`src/rtl/cpu_ctrl_pkg.sv`:
```
// Shared control-decode definitions: instruction encodings, bundle layout and
// the combinational main decoder.
package cpu_ctrl_pkg;

  localparam int CTRL_W = 12;

  localparam int B_REGWRITE  = 11;
  localparam int B_REGDST    = 10;
  localparam int B_ALUSRC    = 9;
  localparam int B_BRANCH    = 8;
  localparam int B_MEMWRITE  = 7;
  localparam int B_MEMTOREG  = 6;
  localparam int B_AL_REGDST = 5;
  localparam int B_JUMP      = 4;
  localparam int B_JUMPR     = 3;
  localparam int B_HILO_WE   = 2;
  localparam int B_MULDIV    = 1;
  localparam int B_RI        = 0;

  typedef struct packed {
    logic regwrite;
    logic regdst;
    logic alusrc;
    logic branch;
    logic memwrite;
    logic memtoreg;
    logic al_regdst;
    logic jump;
    logic jumpr;
    logic hilo_we;
    logic muldiv;
    logic ri;
  } ctrl_t;

  localparam logic [5:0] OP_RTYPE = 6'h00, OP_REGIMM = 6'h01, OP_J    = 6'h02,
                         OP_JAL   = 6'h03, OP_BEQ    = 6'h04, OP_BNE  = 6'h05,
                         OP_BLEZ  = 6'h06, OP_BGTZ   = 6'h07, OP_ADDI = 6'h08,
                         OP_ADDIU = 6'h09, OP_SLTI   = 6'h0A, OP_SLTIU = 6'h0B,
                         OP_ANDI  = 6'h0C, OP_ORI    = 6'h0D, OP_XORI = 6'h0E,
                         OP_LUI   = 6'h0F, OP_LW     = 6'h23, OP_SW   = 6'h2B;

  localparam logic [5:0] F_SLL  = 6'h00, F_SRL  = 6'h02, F_SRA   = 6'h03,
                         F_SLLV = 6'h04, F_SRLV = 6'h06, F_SRAV  = 6'h07,
                         F_JR   = 6'h08, F_JALR = 6'h09, F_MFHI  = 6'h10,
                         F_MTHI = 6'h11, F_MFLO = 6'h12, F_MTLO  = 6'h13,
                         F_MULT = 6'h18, F_MULTU = 6'h19, F_DIV  = 6'h1A,
                         F_DIVU = 6'h1B, F_ADD  = 6'h20, F_ADDU  = 6'h21,
                         F_SUB  = 6'h22, F_SUBU = 6'h23, F_AND   = 6'h24,
                         F_OR   = 6'h25, F_XOR  = 6'h26, F_NOR   = 6'h27,
                         F_SLT  = 6'h2A, F_SLTU = 6'h2B;

  localparam logic [4:0] RT_BLTZ = 5'h00, RT_BGEZ = 5'h01,
                         RT_BLTZAL = 5'h10, RT_BGEZAL = 5'h11;

  function automatic logic is_div(input logic [5:0] funct);
    return (funct == F_DIV) || (funct == F_DIVU);
  endfunction

  function automatic ctrl_t decode(input logic [5:0] op, input logic [5:0] funct,
                                   input logic [4:0] rt, input logic en_ri);
    ctrl_t c;
    c = '0;
    case (op)
      OP_RTYPE:
        case (funct)
          F_SLL, F_SRL, F_SRA, F_SLLV, F_SRLV, F_SRAV, F_MFHI, F_MFLO,
          F_ADD, F_ADDU, F_SUB, F_SUBU, F_AND, F_OR, F_XOR, F_NOR,
          F_SLT, F_SLTU: begin c.regwrite = 1'b1; c.regdst = 1'b1; end
          F_JALR: begin c.regwrite = 1'b1; c.regdst = 1'b1; c.jumpr = 1'b1; end
          F_JR:   c.jumpr = 1'b1;
          F_MTHI, F_MTLO: c.hilo_we = 1'b1;
          F_MULT, F_MULTU, F_DIV, F_DIVU: begin c.hilo_we = 1'b1; c.muldiv = 1'b1; end
          default: c.ri = en_ri;
        endcase
      OP_REGIMM:
        case (rt)
          RT_BLTZ, RT_BGEZ: c.branch = 1'b1;
          RT_BLTZAL, RT_BGEZAL: begin
            c.regwrite = 1'b1; c.branch = 1'b1; c.al_regdst = 1'b1;
          end
          default: c.ri = en_ri;
        endcase
      OP_ADDI, OP_ADDIU, OP_SLTI, OP_SLTIU, OP_ANDI, OP_ORI, OP_XORI, OP_LUI:
        begin c.regwrite = 1'b1; c.alusrc = 1'b1; end
      OP_BEQ, OP_BNE, OP_BLEZ, OP_BGTZ: c.branch = 1'b1;
      OP_J:   c.jump = 1'b1;
      OP_JAL: begin c.regwrite = 1'b1; c.jump = 1'b1; c.al_regdst = 1'b1; end
      OP_LW:  begin c.regwrite = 1'b1; c.alusrc = 1'b1; c.memtoreg = 1'b1; end
      OP_SW:  begin c.alusrc = 1'b1; c.memwrite = 1'b1; end
      default: c.ri = en_ri;
    endcase
    return c;
  endfunction

endpackage

```
`src/rtl/muldiv_stall_ctr.sv`:
```
// EX occupancy counter for multi-cycle MULT/DIV; busy while the count is non-zero.
module muldiv_stall_ctr #(
  parameter int CW = 5
) (
  input  logic          clk,
  input  logic          rst,
  input  logic          clear,
  input  logic          hold,
  input  logic          load,
  input  logic [CW-1:0] load_val,
  output logic          busy
);
  typedef enum logic {IDLE, BUSY} state_t;

  state_t        state, state_nxt;
  logic [CW-1:0] cnt, cnt_nxt;

  always_ff @(posedge clk) begin
    if (rst) begin
      state <= IDLE;
      cnt   <= '0;
    end else begin
      state <= state_nxt;
      cnt   <= cnt_nxt;
    end
  end

  always_comb begin
    state_nxt = state;
    cnt_nxt   = cnt;
    if (clear) begin
      state_nxt = IDLE;
      cnt_nxt   = '0;
    end else if (hold) begin
      state_nxt = state;
    end else if (state == BUSY) begin
      cnt_nxt = cnt - CW'(1);
      if (cnt == CW'(1)) state_nxt = IDLE;
    end else if (load && load_val != '0) begin
      // single-cycle ops load 0 and never leave IDLE
      state_nxt = BUSY;
      cnt_nxt   = load_val;
    end
  end

  assign busy = (state == BUSY);

endmodule

```
`src/rtl/ctrl_decode_pipe.sv`:
```
// Main control decoder plus ID->EX->MEM->WB control pipeline with stall,
// EX flush and multi-cycle MULT/DIV occupancy.
module ctrl_decode_pipe
  import cpu_ctrl_pkg::*;
#(
  parameter int MUL_CYCLES = 1,
  parameter int DIV_CYCLES = 32,
  parameter bit ENABLE_RI  = 1'b1
) (
  input  logic        clk,
  input  logic        rst,
  input  logic        id_valid,
  input  logic [5:0]  op,
  input  logic [5:0]  funct,
  input  logic [4:0]  rt,
  input  logic        stall_in,
  input  logic        flush_ex,
  output logic        id_ready,
  output logic        ex_valid,
  output logic [11:0] ex_ctrl,
  output logic        mem_valid,
  output logic        mem_regwrite,
  output logic        mem_memwrite,
  output logic        mem_memtoreg,
  output logic        wb_valid,
  output logic        wb_regwrite,
  output logic        wb_memtoreg,
  output logic        muldiv_busy,
  output logic        stall_out
);
  localparam int MAXC = (MUL_CYCLES > DIV_CYCLES) ? MUL_CYCLES : DIV_CYCLES;
  localparam int CW   = (MAXC > 1) ? $clog2(MAXC) : 1;

  ctrl_t         id_ctrl, ex_q;
  logic          ex_v, mem_v, wb_v;
  logic          mem_rw, mem_mw, mem_mtr, wb_rw, wb_mtr;
  logic          busy, advance, md_load;
  logic [CW-1:0] md_val;

  assign id_ctrl = decode(op, funct, rt, ENABLE_RI);
  assign advance = !stall_in && !busy;
  assign md_load = advance && !flush_ex && id_valid && id_ctrl.muldiv;
  assign md_val  = is_div(funct) ? CW'(DIV_CYCLES - 1) : CW'(MUL_CYCLES - 1);

  muldiv_stall_ctr #(.CW(CW)) u_ctr (
    .clk      (clk),
    .rst      (rst),
    .clear    (flush_ex),
    .hold     (stall_in),
    .load     (md_load),
    .load_val (md_val),
    .busy     (busy)
  );

  always_ff @(posedge clk) begin
    if (rst) begin
      ex_v  <= 1'b0; ex_q <= '0;
      mem_v <= 1'b0; mem_rw <= 1'b0; mem_mw <= 1'b0; mem_mtr <= 1'b0;
      wb_v  <= 1'b0; wb_rw  <= 1'b0; wb_mtr <= 1'b0;
    end else begin
      // flush wins over stall for EX only; MEM/WB follow the stall rules
      if (flush_ex) begin
        ex_v <= 1'b0;
        ex_q <= '0;
      end else if (advance) begin
        ex_v <= id_valid;
        ex_q <= id_valid ? id_ctrl : '0;
      end
      if (!stall_in) begin
        if (busy) begin
          mem_v <= 1'b0; mem_rw <= 1'b0; mem_mw <= 1'b0; mem_mtr <= 1'b0;
        end else begin
          mem_v   <= ex_v;
          mem_rw  <= ex_q.regwrite;
          mem_mw  <= ex_q.memwrite;
          mem_mtr <= ex_q.memtoreg;
        end
        wb_v   <= mem_v;
        wb_rw  <= mem_rw;
        wb_mtr <= mem_mtr;
      end
    end
  end

  assign ex_valid     = ex_v;
  assign ex_ctrl      = ex_v ? ex_q : '0;
  assign mem_valid    = mem_v;
  assign mem_regwrite = mem_v & mem_rw;
  assign mem_memwrite = mem_v & mem_mw;
  assign mem_memtoreg = mem_v & mem_mtr;
  assign wb_valid     = wb_v;
  assign wb_regwrite  = wb_v & wb_rw;
  assign wb_memtoreg  = wb_v & wb_mtr;
  assign muldiv_busy  = busy;
  assign stall_out    = stall_in | busy;
  assign id_ready     = !stall_out;

endmodule

```
`config.mk`:
```
export PLATFORM = ihp-sg13g2
export DESIGN_NAME = ctrl_decode_pipe
export DESIGN_NICKNAME = d
export VERILOG_FILES = /design/src/rtl/cpu_ctrl_pkg.sv /design/src/rtl/muldiv_stall_ctr.sv /design/src/rtl/ctrl_decode_pipe.sv
export SDC_FILE = /design/constraint.sdc
export NUM_CORES = 1
export LEC_CHECK = 0
export BUFFER_PORTS_ARGS = -buffer_cell sg13g2_buf_2
export CORE_UTILIZATION = 55
export CTS_CLUSTER_DIAMETER = 80
export DETAILED_ROUTE_END_ITERATION = 6
export PLACE_DENSITY = 0.84
export SYNTH_ARGS = -nofsm -noshare
export SYNTH_HDL_FRONTEND = slang
export SYNTH_SLANG_ARGS = --single-unit
```
`constraint.sdc`:
```
create_clock -name clk -period 2.3 [get_ports clk]
set_input_delay 0.115 -clock clk [delete_from_list [all_inputs] [get_ports clk]]
set_output_delay 0.115 -clock clk [all_outputs]
set_load 0.05 [all_outputs]
```
==> results of run 1 <==
critical path, delay by kind of cell (launching register included):
| kind | cells | cell delay, ps |
|---|---|---|
| AND/OR/NAND/NOR | 3 | 750 |
| AO/OA/AOI/OAI | 2 | 250 |
| flip-flops | 1 | 240 |
| buffers and inverters | 1 | 50 |
through the flow:
stage                     power [mW]  worst slack (ps)  utilization [%]
after CTS                      0.860               840             71.3
after floorplan                0.658               913                -
after detailed placement       0.685               860             69.6
after global placement         0.685               900             69.6
after global routing           0.887               747             71.3
final                          0.858               867             71.3
report_power, final:
group / switching [mW] / internal, mW / total (mW)
clock network: 0.0973 / 0.0830 / 0.180
registers: 0.00108 / 0.611 / 0.613
logic: 0.0412 / 0.0239 / 0.0651
routing by layer:
metal,up-vias,GRT usage (%)
Metal5,-,0
Metal4,0,0
Metal3,22,11.2
Metal2,595,17.4
Metal1,789,-
cell type report:
type,count,area share (%)
Multi-Input combinational cell,142,38.9
Sequential cell,26,37.7
Timing Repair Buffer,53,13.7
Tie cell,26,5.59
Clock buffer,5,2.15
Inverter,9,1.61
Clock inverter,2,0.322
cells by family (layout without fill, tap and decap cells):
family,count (synthesis),after routing
compound gates,40,40
buf+inv,17,69
flops,26,26
other cells,1,26
simple gates,102,102
worst paths after layout:
path | start | to | slack [ps] | cells after the start
worst min register to register | wb_rw$_SDFFE_PP0N_ | wb_rw$_SDFFE_PP0N_ | 300 | 2
worst max register to register | u_ctr.busy$_SDFFE_PP0N_ | u_ctr.cnt[1]$_SDFFE_PP0P_ | 870 | 6
worst max-delay path | u_ctr.busy$_SDFFE_PP0N_ | u_ctr.cnt[1]$_SDFFE_PP0P_ | 870 | 6
worst min-delay path | rst | mem_mw$_SDFFE_PP0N_ | 110 | 2
cells in the final DEF (no fill, tap or decap), drive strengths merged:
master	n
nand2b	2
nand2	20
inv	11
tiehi	26
nand3b	3
nand4	3
and2	21
a21o	4
dfrbpq	26
nor4	8
a221oi	3
nor2b	11
nor3	10
a22oi	8
a21oi	17
and4	1
o21ai	8
or3	1
or2	2
nand3	2
buf	58
nor2	18
==> impl_metrics.env, run 1 <==
export IMPL_timing_max_transition_violations_final=0
export IMPL_synthDominantCellAreaShare_pct=46.9
export IMPL_synth_compound_area_share_pct=15.0
export IMPL_critPathKind="reg2reg"
export IMPL_via_count_of_the_first_global_routing_pass=1500
export IMPL_p_leak_nw=98.2
export IMPL_timing_worst_slew_pin_value_ps=299
export IMPL_cts_root_buffer="sg13g2_buf_4"
export IMPL_dr_first_iter_drc_count=57
export IMPL_maxUsedRoutingLayer="Metal4"
export IMPL_synth_xor_area_share_pct=0
export IMPL_finalHoldWorstSlack_ps=111
export IMPL_required_time_at_the_endpoint_of_the_critical_path_ps=2360
export IMPL_clkSinkCount=26
export IMPL_maximum_capacitance_violations=0
export IMPL_power_density_cell_area_nw_per_um2=254
export IMPL_syn_inst=186
export IMPL_vias_per_cell=5.35
export IMPL_drcViolationCount=0
export IMPL_grt_setup_unrepaired="no"
export IMPL_crit_path_max_incr_delay_ps=340
export IMPL_cp_arrival_ps=1490
export IMPL_multi_input_logic_area_um2=1320
export IMPL_largest_fanout_of_any_net_on_the_critical_path=7
export IMPL_largestRegisters="ex_q (12), u_ctr.cnt (5)"
export IMPL_design_die_area_um2=11100
export IMPL_fin_tns_setup_ps=0
export IMPL_synth_warning_count=1
export IMPL_area_growth_synth_to_final_pct=24.4
export IMPL_die_w_um=105
export IMPL_layout_cells_non_filler=263
export IMPL_grt_use_total_pct=6.96
export IMPL_cts_reportedPaths_clkPinSlew_ps=50
export IMPL_place_gp_congestion=0.557
export IMPL_tap_cells=0
export IMPL_worst_hold_path_type="in2reg"
export IMPL_netlist_top_cells_count="sg13g2_dfrbpq_1, sg13g2_and2_1, sg13g2_nand2_1"
export IMPL_critical_path_cell_chain="or2_1 > inv_4 > nand4_1 > nor4_2 > o21ai_1 > a221oi_1"
export IMPL_netlist_cell_type_count=25
export IMPL_metal4_wire_len_um=79
export IMPL_finalNetCount=285
export IMPL_clock_skew_ps=3.67
export IMPL_post_synthesis_share_of_cell_area_spent_on_and_or_nand_and_nor_gates_pct=33.4
export IMPL_drtPass1Iterations=4
export IMPL_floorplan_rows=18
export IMPL_regMostFlops="ex_q"
export IMPL_synth_top_cells_by_area="sg13g2_dfrbpq_1, sg13g2_and2_1, sg13g2_a21oi_1"
export IMPL_place_port_buffers=43
export IMPL_dominant_cell_by_count_in_the_synthesized_netlist="sg13g2_dfrbpq_1"
export IMPL_max_vdd_ir_drop_mv=2.10
export IMPL_fanout_violations=0
export IMPL_height_of_the_chip_um=105
export IMPL_tritoncts="done"
export IMPL_number_of_flip_flops_under_the_largest_register_name=12
export IMPL_seqCellArea_um2=1270
export IMPL_post_dp_cell_area_um2=3290
export IMPL_place_inst=256
export IMPL_floorplan_initialDensity_pct=57.4
export IMPL_hold_violations=0
export IMPL_clock_latency_ps=200
export IMPL_worst_slew_margin_relative_to_its_limit_pct=88.1
export IMPL_wire_length_of_the_first_global_routing_pass_um=8530
export IMPL_final_antenna_net_count=0
export IMPL_cts_post_setup_buffers_inserted=0
export IMPL_synth_ff_type="sg13g2_dfrbpq_1"
export IMPL_post_cts_resized_instances=0
export IMPL_cts_inserted_buffers=5
export IMPL_detailed_place_hpwl_um=4050
export IMPL_grt_max_degree=9
export IMPL_synth_ff_latch_count=26
export IMPL_fin_crit_sh_pct=62.3
export IMPL_synth_mux_area_share_pct=0
export IMPL_setup_violations=0
export IMPL_num_io_pins=45
export IMPL_wirelength_um=5130
export IMPL_netlist_top_cell_by_area="sg13g2_dfrbpq_1"
export IMPL_diodes=0
export IMPL_total_number_of_vias=1406
export IMPL_post_route_cells_drive_above_1_share_pct=19.0
export IMPL_cts_path_max_buffers=2
export IMPL_cts_hold_repair_buffers=0
export IMPL_worstSetupStartpointType="register"
export IMPL_synth_seq_area_share_pct=46.9
export IMPL_mappedNetlistArea_um2=2720
export IMPL_syn_area_per_cell_um2=14.6
export IMPL_avgRoutedWirePerCell_um=19.5
export IMPL_route_metal3_wl_um=2320
export IMPL_grt_overflow_total=0
export IMPL_crit_path_top_delay_cell="sg13g2_nor4_2"
export IMPL_metal2Wirelength_um=2720
export IMPL_status="finished, final reports clean"
export IMPL_ctsHtreeMaxLevel=2
export IMPL_timing_final_crit_period_ps=1430
export IMPL_number_of_antenna_violations_at_the_first_check_in_global_routing=0
export IMPL_fmax_mhz=698
export IMPL_design_area_um2=3380
export IMPL_endpoint_kind="register"
export IMPL_fill_cell_count=246
export IMPL_largest_family_of_logic_cells_by_synthesized_area="simple AND/OR/NAND/NOR gates"
export IMPL_core_um2=4740
(Power assumes the default switching activity.)
==> inputs of run 2 (changes only) <==
- ABC_AREA: not set -> 1
- CORE_UTILIZATION: 55 -> 49
- PLACE_DENSITY: 0.84 -> 0.78
- clock period: 2.3 -> 1.3 ns (I/O delays scaled with it)
==> impl_metrics.env, run 2 <==
export IMPL_fin_total_pwr_mw=1.55
export IMPL_grt_overflow_total=0
export IMPL_avgRoutedWirePerCell_um=17.6
export IMPL_synthDominantCellAreaShare_pct=43.9
export IMPL_floorplan_initialDensity_pct=52.9
export IMPL_crit_path_top_delay_cell="sg13g2_nor3_2"
export IMPL_layout_cells_most_common="sg13g2_nand2_1"
export IMPL_hold_violations=0
export IMPL_total_number_of_vias=1581
export IMPL_fanout_violations=0
export IMPL_cts_inserted_buffers=5
export IMPL_power_density_cell_area_nw_per_um2=433
export IMPL_finalHoldWorstSlack_ps=27.4
export IMPL_final_antenna_net_count=0
export IMPL_dr_first_iter_drc_count=81
export IMPL_clockPowerShare_pct=21.8
export IMPL_synth_compound_area_share_pct=12.8
export IMPL_clock_latency_ps=200
export IMPL_place_inst=304
export IMPL_syn_inst=231
export IMPL_power_sequential_fraction_pct=70.3
export IMPL_largestRegisters="ex_q (12), u_ctr.cnt (5)"
export IMPL_synth_xor_area_share_pct=0
export IMPL_vias_per_cell=5.07
export IMPL_drcViolationCount=0
export IMPL_worst_slew_margin_relative_to_its_limit_pct=91.0
export IMPL_final_core_util_pct=65.4
export IMPL_floorplan_rows=19
export IMPL_max_vdd_ir_drop_mv=4.13
export IMPL_area_growth_synth_to_final_pct=23.6
export IMPL_synth_ff_latch_count=26
export IMPL_worstReg2RegStart="u_ctr.busy$_SDFFE_PP0N_"
export IMPL_dominant_cell_by_count_in_the_synthesized_netlist="sg13g2_nand2_1"
export IMPL_post_route_cells_drive_above_1_share_pct=17.3
export IMPL_synth_ff_type="sg13g2_dfrbpq_1"
export IMPL_cts_hold_repair_buffers=0
export IMPL_clock_skew_ps=8.51
export IMPL_diodes=0
export IMPL_critical_path_n_buffers_inverters=1
export IMPL_mostFrequentLayoutCells="sg13g2_nand2_1, sg13g2_buf_2, sg13g2_inv_1"
export IMPL_regMostFlops="ex_q"
export IMPL_netlist_top_cell_by_area="sg13g2_dfrbpq_1"
export IMPL_drtPass1Iterations=4
export IMPL_timing_max_transition_violations_final=0
export IMPL_layout_cells_non_filler=312
export IMPL_net_switching_power_uw=267
export IMPL_post_dp_cell_area_um2=3490
export IMPL_height_of_the_chip_um=112
export IMPL_finalNetCount=333
export IMPL_setup_violations=0
export IMPL_synth_warning_count=1
export IMPL_p_int_mw=1.28
export IMPL_number_of_flip_flops_under_the_largest_register_name=12
export IMPL_cp_arrival_ps=1160
export IMPL_p_leak_nw=131
export IMPL_fmax_mhz=919
export IMPL_wirelength_um=5510
export IMPL_endpoint_kind="register"
export IMPL_clkSinkCount=26
export IMPL_status="finished, final reports clean"
export IMPL_mappedNetlistArea_um2=2900
export IMPL_design_die_area_um2=12500
export IMPL_grt_use_total_pct=6.37
export IMPL_via_count_of_the_first_global_routing_pass=1572
export IMPL_die_w_um=112
export IMPL_place_gp_congestion=0.504
export IMPL_netlist_cell_type_count=22
export IMPL_cts_path_max_buffers=2
export IMPL_num_io_pins=45
export IMPL_synth_top_cells_by_area="sg13g2_dfrbpq_1, sg13g2_nand2_1, sg13g2_inv_1"
export IMPL_syn_area_per_cell_um2=12.6
export IMPL_core_um2=5480
export IMPL_regToRegSetupSlack_ps=210
export IMPL_ctsHtreeMaxLevel=2
export IMPL_fin_tns_setup_ps=0
export IMPL_required_time_at_the_endpoint_of_the_critical_path_ps=1370
export IMPL_cts_root_buffer="sg13g2_buf_4"
export IMPL_tap_cells=0
export IMPL_largest_family_of_logic_cells_by_synthesized_area="simple AND/OR/NAND/NOR gates"
export IMPL_post_synthesis_share_of_cell_area_spent_on_and_or_nand_and_nor_gates_pct=33.4
export IMPL_tritoncts="done"
export IMPL_critPathKind="reg2reg"
export IMPL_crit_path_max_incr_delay_ps=210
export IMPL_wire_length_of_the_first_global_routing_pass_um=8960
export IMPL_netlist_top_cells_count="sg13g2_nand2_1, sg13g2_inv_1, sg13g2_dfrbpq_1"
export IMPL_cts_post_setup_buffers_inserted=0
export IMPL_post_cts_resized_instances=0
export IMPL_power_switching_share_pct=17.2
export IMPL_maximum_capacitance_violations=0
export IMPL_cts_reportedPaths_clkPinSlew_ps=50
export IMPL_timing_final_crit_period_ps=1090
export IMPL_synth_seq_area_share_pct=43.9
export IMPL_pre_cts_slack_ps=225
export IMPL_design_area_um2=3580
export IMPL_critical_path_top_delay_family="simple AND/OR/NAND/NOR gates"
export IMPL_hold_path_startpoint="rst"
export IMPL_number_of_antenna_violations_at_the_first_check_in_global_routing=0
export IMPL_critical_path_cell_chain="nor2_2 > inv_4 > nor3_2 > nand2_2 > nand2b_2 > o21ai_1 > nor2b_1"
export IMPL_detailed_place_hpwl_um=4460
export IMPL_place_port_buffers=43
export IMPL_largest_fanout_of_any_net_on_the_critical_path=8
export IMPL_power_combinational_fraction_pct=8.0
export IMPL_grt_max_degree=9
export IMPL_postLayoutSetupSlackWorst_ps=212
export IMPL_synth_mux_area_share_pct=0
export IMPL_grt_setup_unrepaired="no"
export IMPL_timing_worst_slew_pin_value_ps=225
export IMPL_critPathLaunch="u_ctr.busy$_SDFFE_PP0N_"
export IMPL_worst_hold_path_type="in2reg"
export IMPL_fin_crit_sh_pct=83.7
export IMPL_worstSetupStartpointType="register"
-- run 2: cell count changes after synthesis, sizes merged, moves of 3 or more --
cell    delta
nand3     +14
o21ai      +5
a22oi      -4
a21oi      +6
and2      -21
nor4       -6
nor3       -3
a21o       -4
inv       +32
buf        -3
nor2       +4
nand2     +33
a221oi     -3
-- run 2: worst paths after layout --
path	endpoint	cells after the start
worst min-delay path	mem_valid$_SDFFE_PP0N_	2
worst max register to register	u_ctr.cnt[1]$_SDFFE_PP0P_	7
worst max-delay path	u_ctr.cnt[1]$_SDFFE_PP0P_	7
worst min register to register	u_ctr.cnt[3]$_SDFFE_PP0P_	2
-- run 2: kinds of logic after synthesis --
| logic type | Yosys count |
|---|---|
| other | 1 |
| and+or+nand+nor | 118 |
| AOI/OAI and AO/OA | 40 |
| buffers and inverters | 46 |
| DFF | 26 |
-- run 2: power by group through the flow --
| stage | clock network, mW | logic (mW) | registers, mW |
|---|---|---|---|
| detailed placement | 0 | 0.122 | 1.11 |
| finish | 0.337 | 0.124 | 1.09 |
| CTS | 0.346 | 0.123 | 1.09 |
| global route | 0.379 | 0.140 | 1.09 |
| floorplan | 0 | 0.0668 | 1.11 |
| global placement | 0 | 0.121 | 1.11 |
-- run 2: layout make-up --
cell class / instances / area [um2]
Multi-Input combinational cell: 158 / 1340
Fill cell: 305 / 1900
Inverter: 41 / 229
Clock inverter: 2 / 10.9
Sequential cell: 26 / 1280
Tie cell: 26 / 189
Timing Repair Buffer: 53 / 463
Clock buffer: 6 / 79.8
-- run 2: routing by layer --
metal	GRT usage, %	part of all wire [%]	up-vias	wire [um]
Metal5	0	0	-	0
Metal4	0	1.6	0	87
Metal3	9.45	42	27	2310
Metal2	17.0	56	668	3100
Metal1	-	-	886	-
==> inputs of run 3 (changes only) <==
- CORE_UTILIZATION: 49 -> 54
- PLACE_DENSITY: 0.78 -> 0.81
- clock period: 1.3 -> 1.1 ns (I/O delays scaled with it)
==> impl_metrics.env, run 3 (synthesis gave the netlist of run 2 again) <==
export IMPL_die_w_um=108
export IMPL_clock_latency_ps=200
export IMPL_cts_root_buffer="sg13g2_buf_4"
export IMPL_drcViolationCount=0
export IMPL_finalNetCount=335
export IMPL_dr_first_iter_drc_count=80
export IMPL_required_time_at_the_endpoint_of_the_critical_path_ps=1170
export IMPL_critical_path_top_delay_family="simple AND/OR/NAND/NOR gates"
export IMPL_fanout_violations=0
export IMPL_drtPass1Iterations=4
export IMPL_floorplan_rows=19
export IMPL_setup_violations=0
export IMPL_critPathLaunch="u_ctr.busy$_SDFFE_PP0N_"
export IMPL_worstReg2RegStart="u_ctr.busy$_SDFFE_PP0N_"
export IMPL_worst_r2r_path_depth=6
export IMPL_design_die_area_um2=11700
export IMPL_number_of_flip_flops_under_the_largest_register_name=12
export IMPL_height_of_the_chip_um=108
export IMPL_tritoncts="done"
export IMPL_cts_reportedPaths_clkPinSlew_ps=50
export IMPL_cts_post_setup_buffers_inserted=0
export IMPL_tap_cells=0
export IMPL_core_um2=5240
export IMPL_clock_skew_ps=4.93
export IMPL_grt_max_degree=9
export IMPL_worst_slew_margin_relative_to_its_limit_pct=92.0
export IMPL_critical_path_n_buffers_inverters=2
export IMPL_wire_length_of_the_first_global_routing_pass_um=9530
export IMPL_critical_path_cell_chain="buf_1 > inv_1 > nor2_1 > nand2b_2 > o21ai_1 > nor2b_1"
export IMPL_cp_arrival_ps=1060
export IMPL_timing_final_crit_period_ps=991
export IMPL_mostFrequentLayoutCells="sg13g2_nand2_1, sg13g2_buf_2, sg13g2_inv_1"
export IMPL_clkSinkCount=26
export IMPL_endpoint="u_ctr.cnt[1]$_SDFFE_PP0P_"
export IMPL_crit_path_max_incr_delay_ps=190
export IMPL_timing_worst_slew_pin_value_ps=202
export IMPL_place_inst=306
export IMPL_max_vdd_ir_drop_mv=5.80
export IMPL_route_metal3_wl_um=2290
export IMPL_detailed_place_hpwl_um=4740
export IMPL_post_cts_resized_instances=0
export IMPL_wirelength_um=5780
export IMPL_regToRegSetupSlack_ps=110
export IMPL_grt_overflow_total=0
export IMPL_fmax_mhz=1010
export IMPL_layout_cells_most_common="sg13g2_nand2_1"
export IMPL_timing_max_transition_violations_final=0
export IMPL_critical_path_reg2reg_endpoint="u_ctr.cnt[1]$_SDFFE_PP0P_"
export IMPL_place_gp_congestion=0.481
export IMPL_largest_fanout_of_any_net_on_the_critical_path=8
export IMPL_worst_hold_path_type="in2reg"
export IMPL_cts_hold_repair_buffers=0
export IMPL_regMostFlops="ex_q"
export IMPL_endpoint_kind="register"
export IMPL_maximum_capacitance_violations=0
export IMPL_fin_crit_sh_pct=90.1
export IMPL_largestRegisters="ex_q (12), u_ctr.cnt (5)"
export IMPL_cts_inserted_buffers=5
export IMPL_crit_path_top_delay_cell="sg13g2_dfrbpq_2"
export IMPL_status="finished, final reports clean"
export IMPL_place_port_buffers=43
export IMPL_fin_tns_setup_ps=0
export IMPL_worstSetupStartpointType="register"
export IMPL_metal2Wirelength_um=3260
export IMPL_fin_total_pwr_mw=1.83
export IMPL_avgRoutedWirePerCell_um=18.4
export IMPL_floorplan_initialDensity_pct=55.3
export IMPL_hold_violations=0
export IMPL_diodes=0
export IMPL_metal4_wire_len_um=223
export IMPL_hold_path_cell_count=2
export IMPL_via_count_of_the_first_global_routing_pass=1622
export IMPL_number_of_antenna_violations_at_the_first_check_in_global_routing=0
export IMPL_cp_depth=6
export IMPL_cts_path_max_buffers=2
export IMPL_grt_setup_unrepaired="no"
export IMPL_ctsHtreeMaxLevel=2
export IMPL_area_growth_synth_to_final_pct=24.1
export IMPL_num_io_pins=45
export IMPL_power_density_cell_area_nw_per_um2=510
export IMPL_critPathKind="reg2reg"
export IMPL_post_route_cells_drive_above_1_share_pct=17.2
export IMPL_grt_use_total_pct=6.99
export IMPL_vias_per_cell=5.25
export IMPL_layout_cells_non_filler=314
export IMPL_final_antenna_net_count=0
export IMPL_p_leak_nw=112
export IMPL_total_number_of_vias=1649
-- run 3: cell type report --
type,count,area (um2)
repair buffers,55,477
inverters,41,229
fillers,292,1640
tie cells,26,189
flip-flops and latches,26,1280
clock buffers,6,79.8
clock inverters,2,10.9
multi-input cells,158,1340
-- run 3: worst min-delay path by stage --
stage                     start                     end  slack (ps)
after floorplan             rst    mem_mtr$_SDFFE_PP0N_         110
after global placement      rst  mem_valid$_SDFFE_PP0N_         230
after detailed placement    rst     mem_mw$_SDFFE_PP0N_         230
after CTS                   rst     mem_rw$_SDFFE_PP0N_          20
after global routing        rst     mem_rw$_SDFFE_PP0N_          20
final                       rst     mem_rw$_SDFFE_PP0N_          20
-- run 3: metal layers --
layer | vias up | track usage, % | part of all wire [%]
Metal4 | 0 | 0.203 | 3.9
Metal2 | 700 | 19.6 | 56
Metal3 | 53 | 9.59 | 40
Metal1 | 896 | - | -
Metal5 | - | 0 | 0
-- run 3: per-stage QoR --
| stage | hold WS [ps] | area [um2] | util, % | setup WS (ps) |
|---|---|---|---|---|
| 6_report | 24.2 | 3600 | 68.7 | 109 |
| 3_3_place_gp | 231 | 3510 | 66.9 | 128 |
| 2_1_floorplan | 111 | 3080 | - | -119 |
| 4_1_cts | 15.2 | 3600 | 68.7 | 123 |
| 3_5_place_dp | 228 | 3510 | 66.9 | 103 |
| 5_1_grt | 17.7 | 3600 | 68.7 | 27.6 |
-- run 3: where the power goes --
group          internal (mW)  switching (mW)
Clock                  0.184           0.213
Combinational         0.0498          0.0998
Sequential              1.28         0.00409
Total                   1.52           0.317
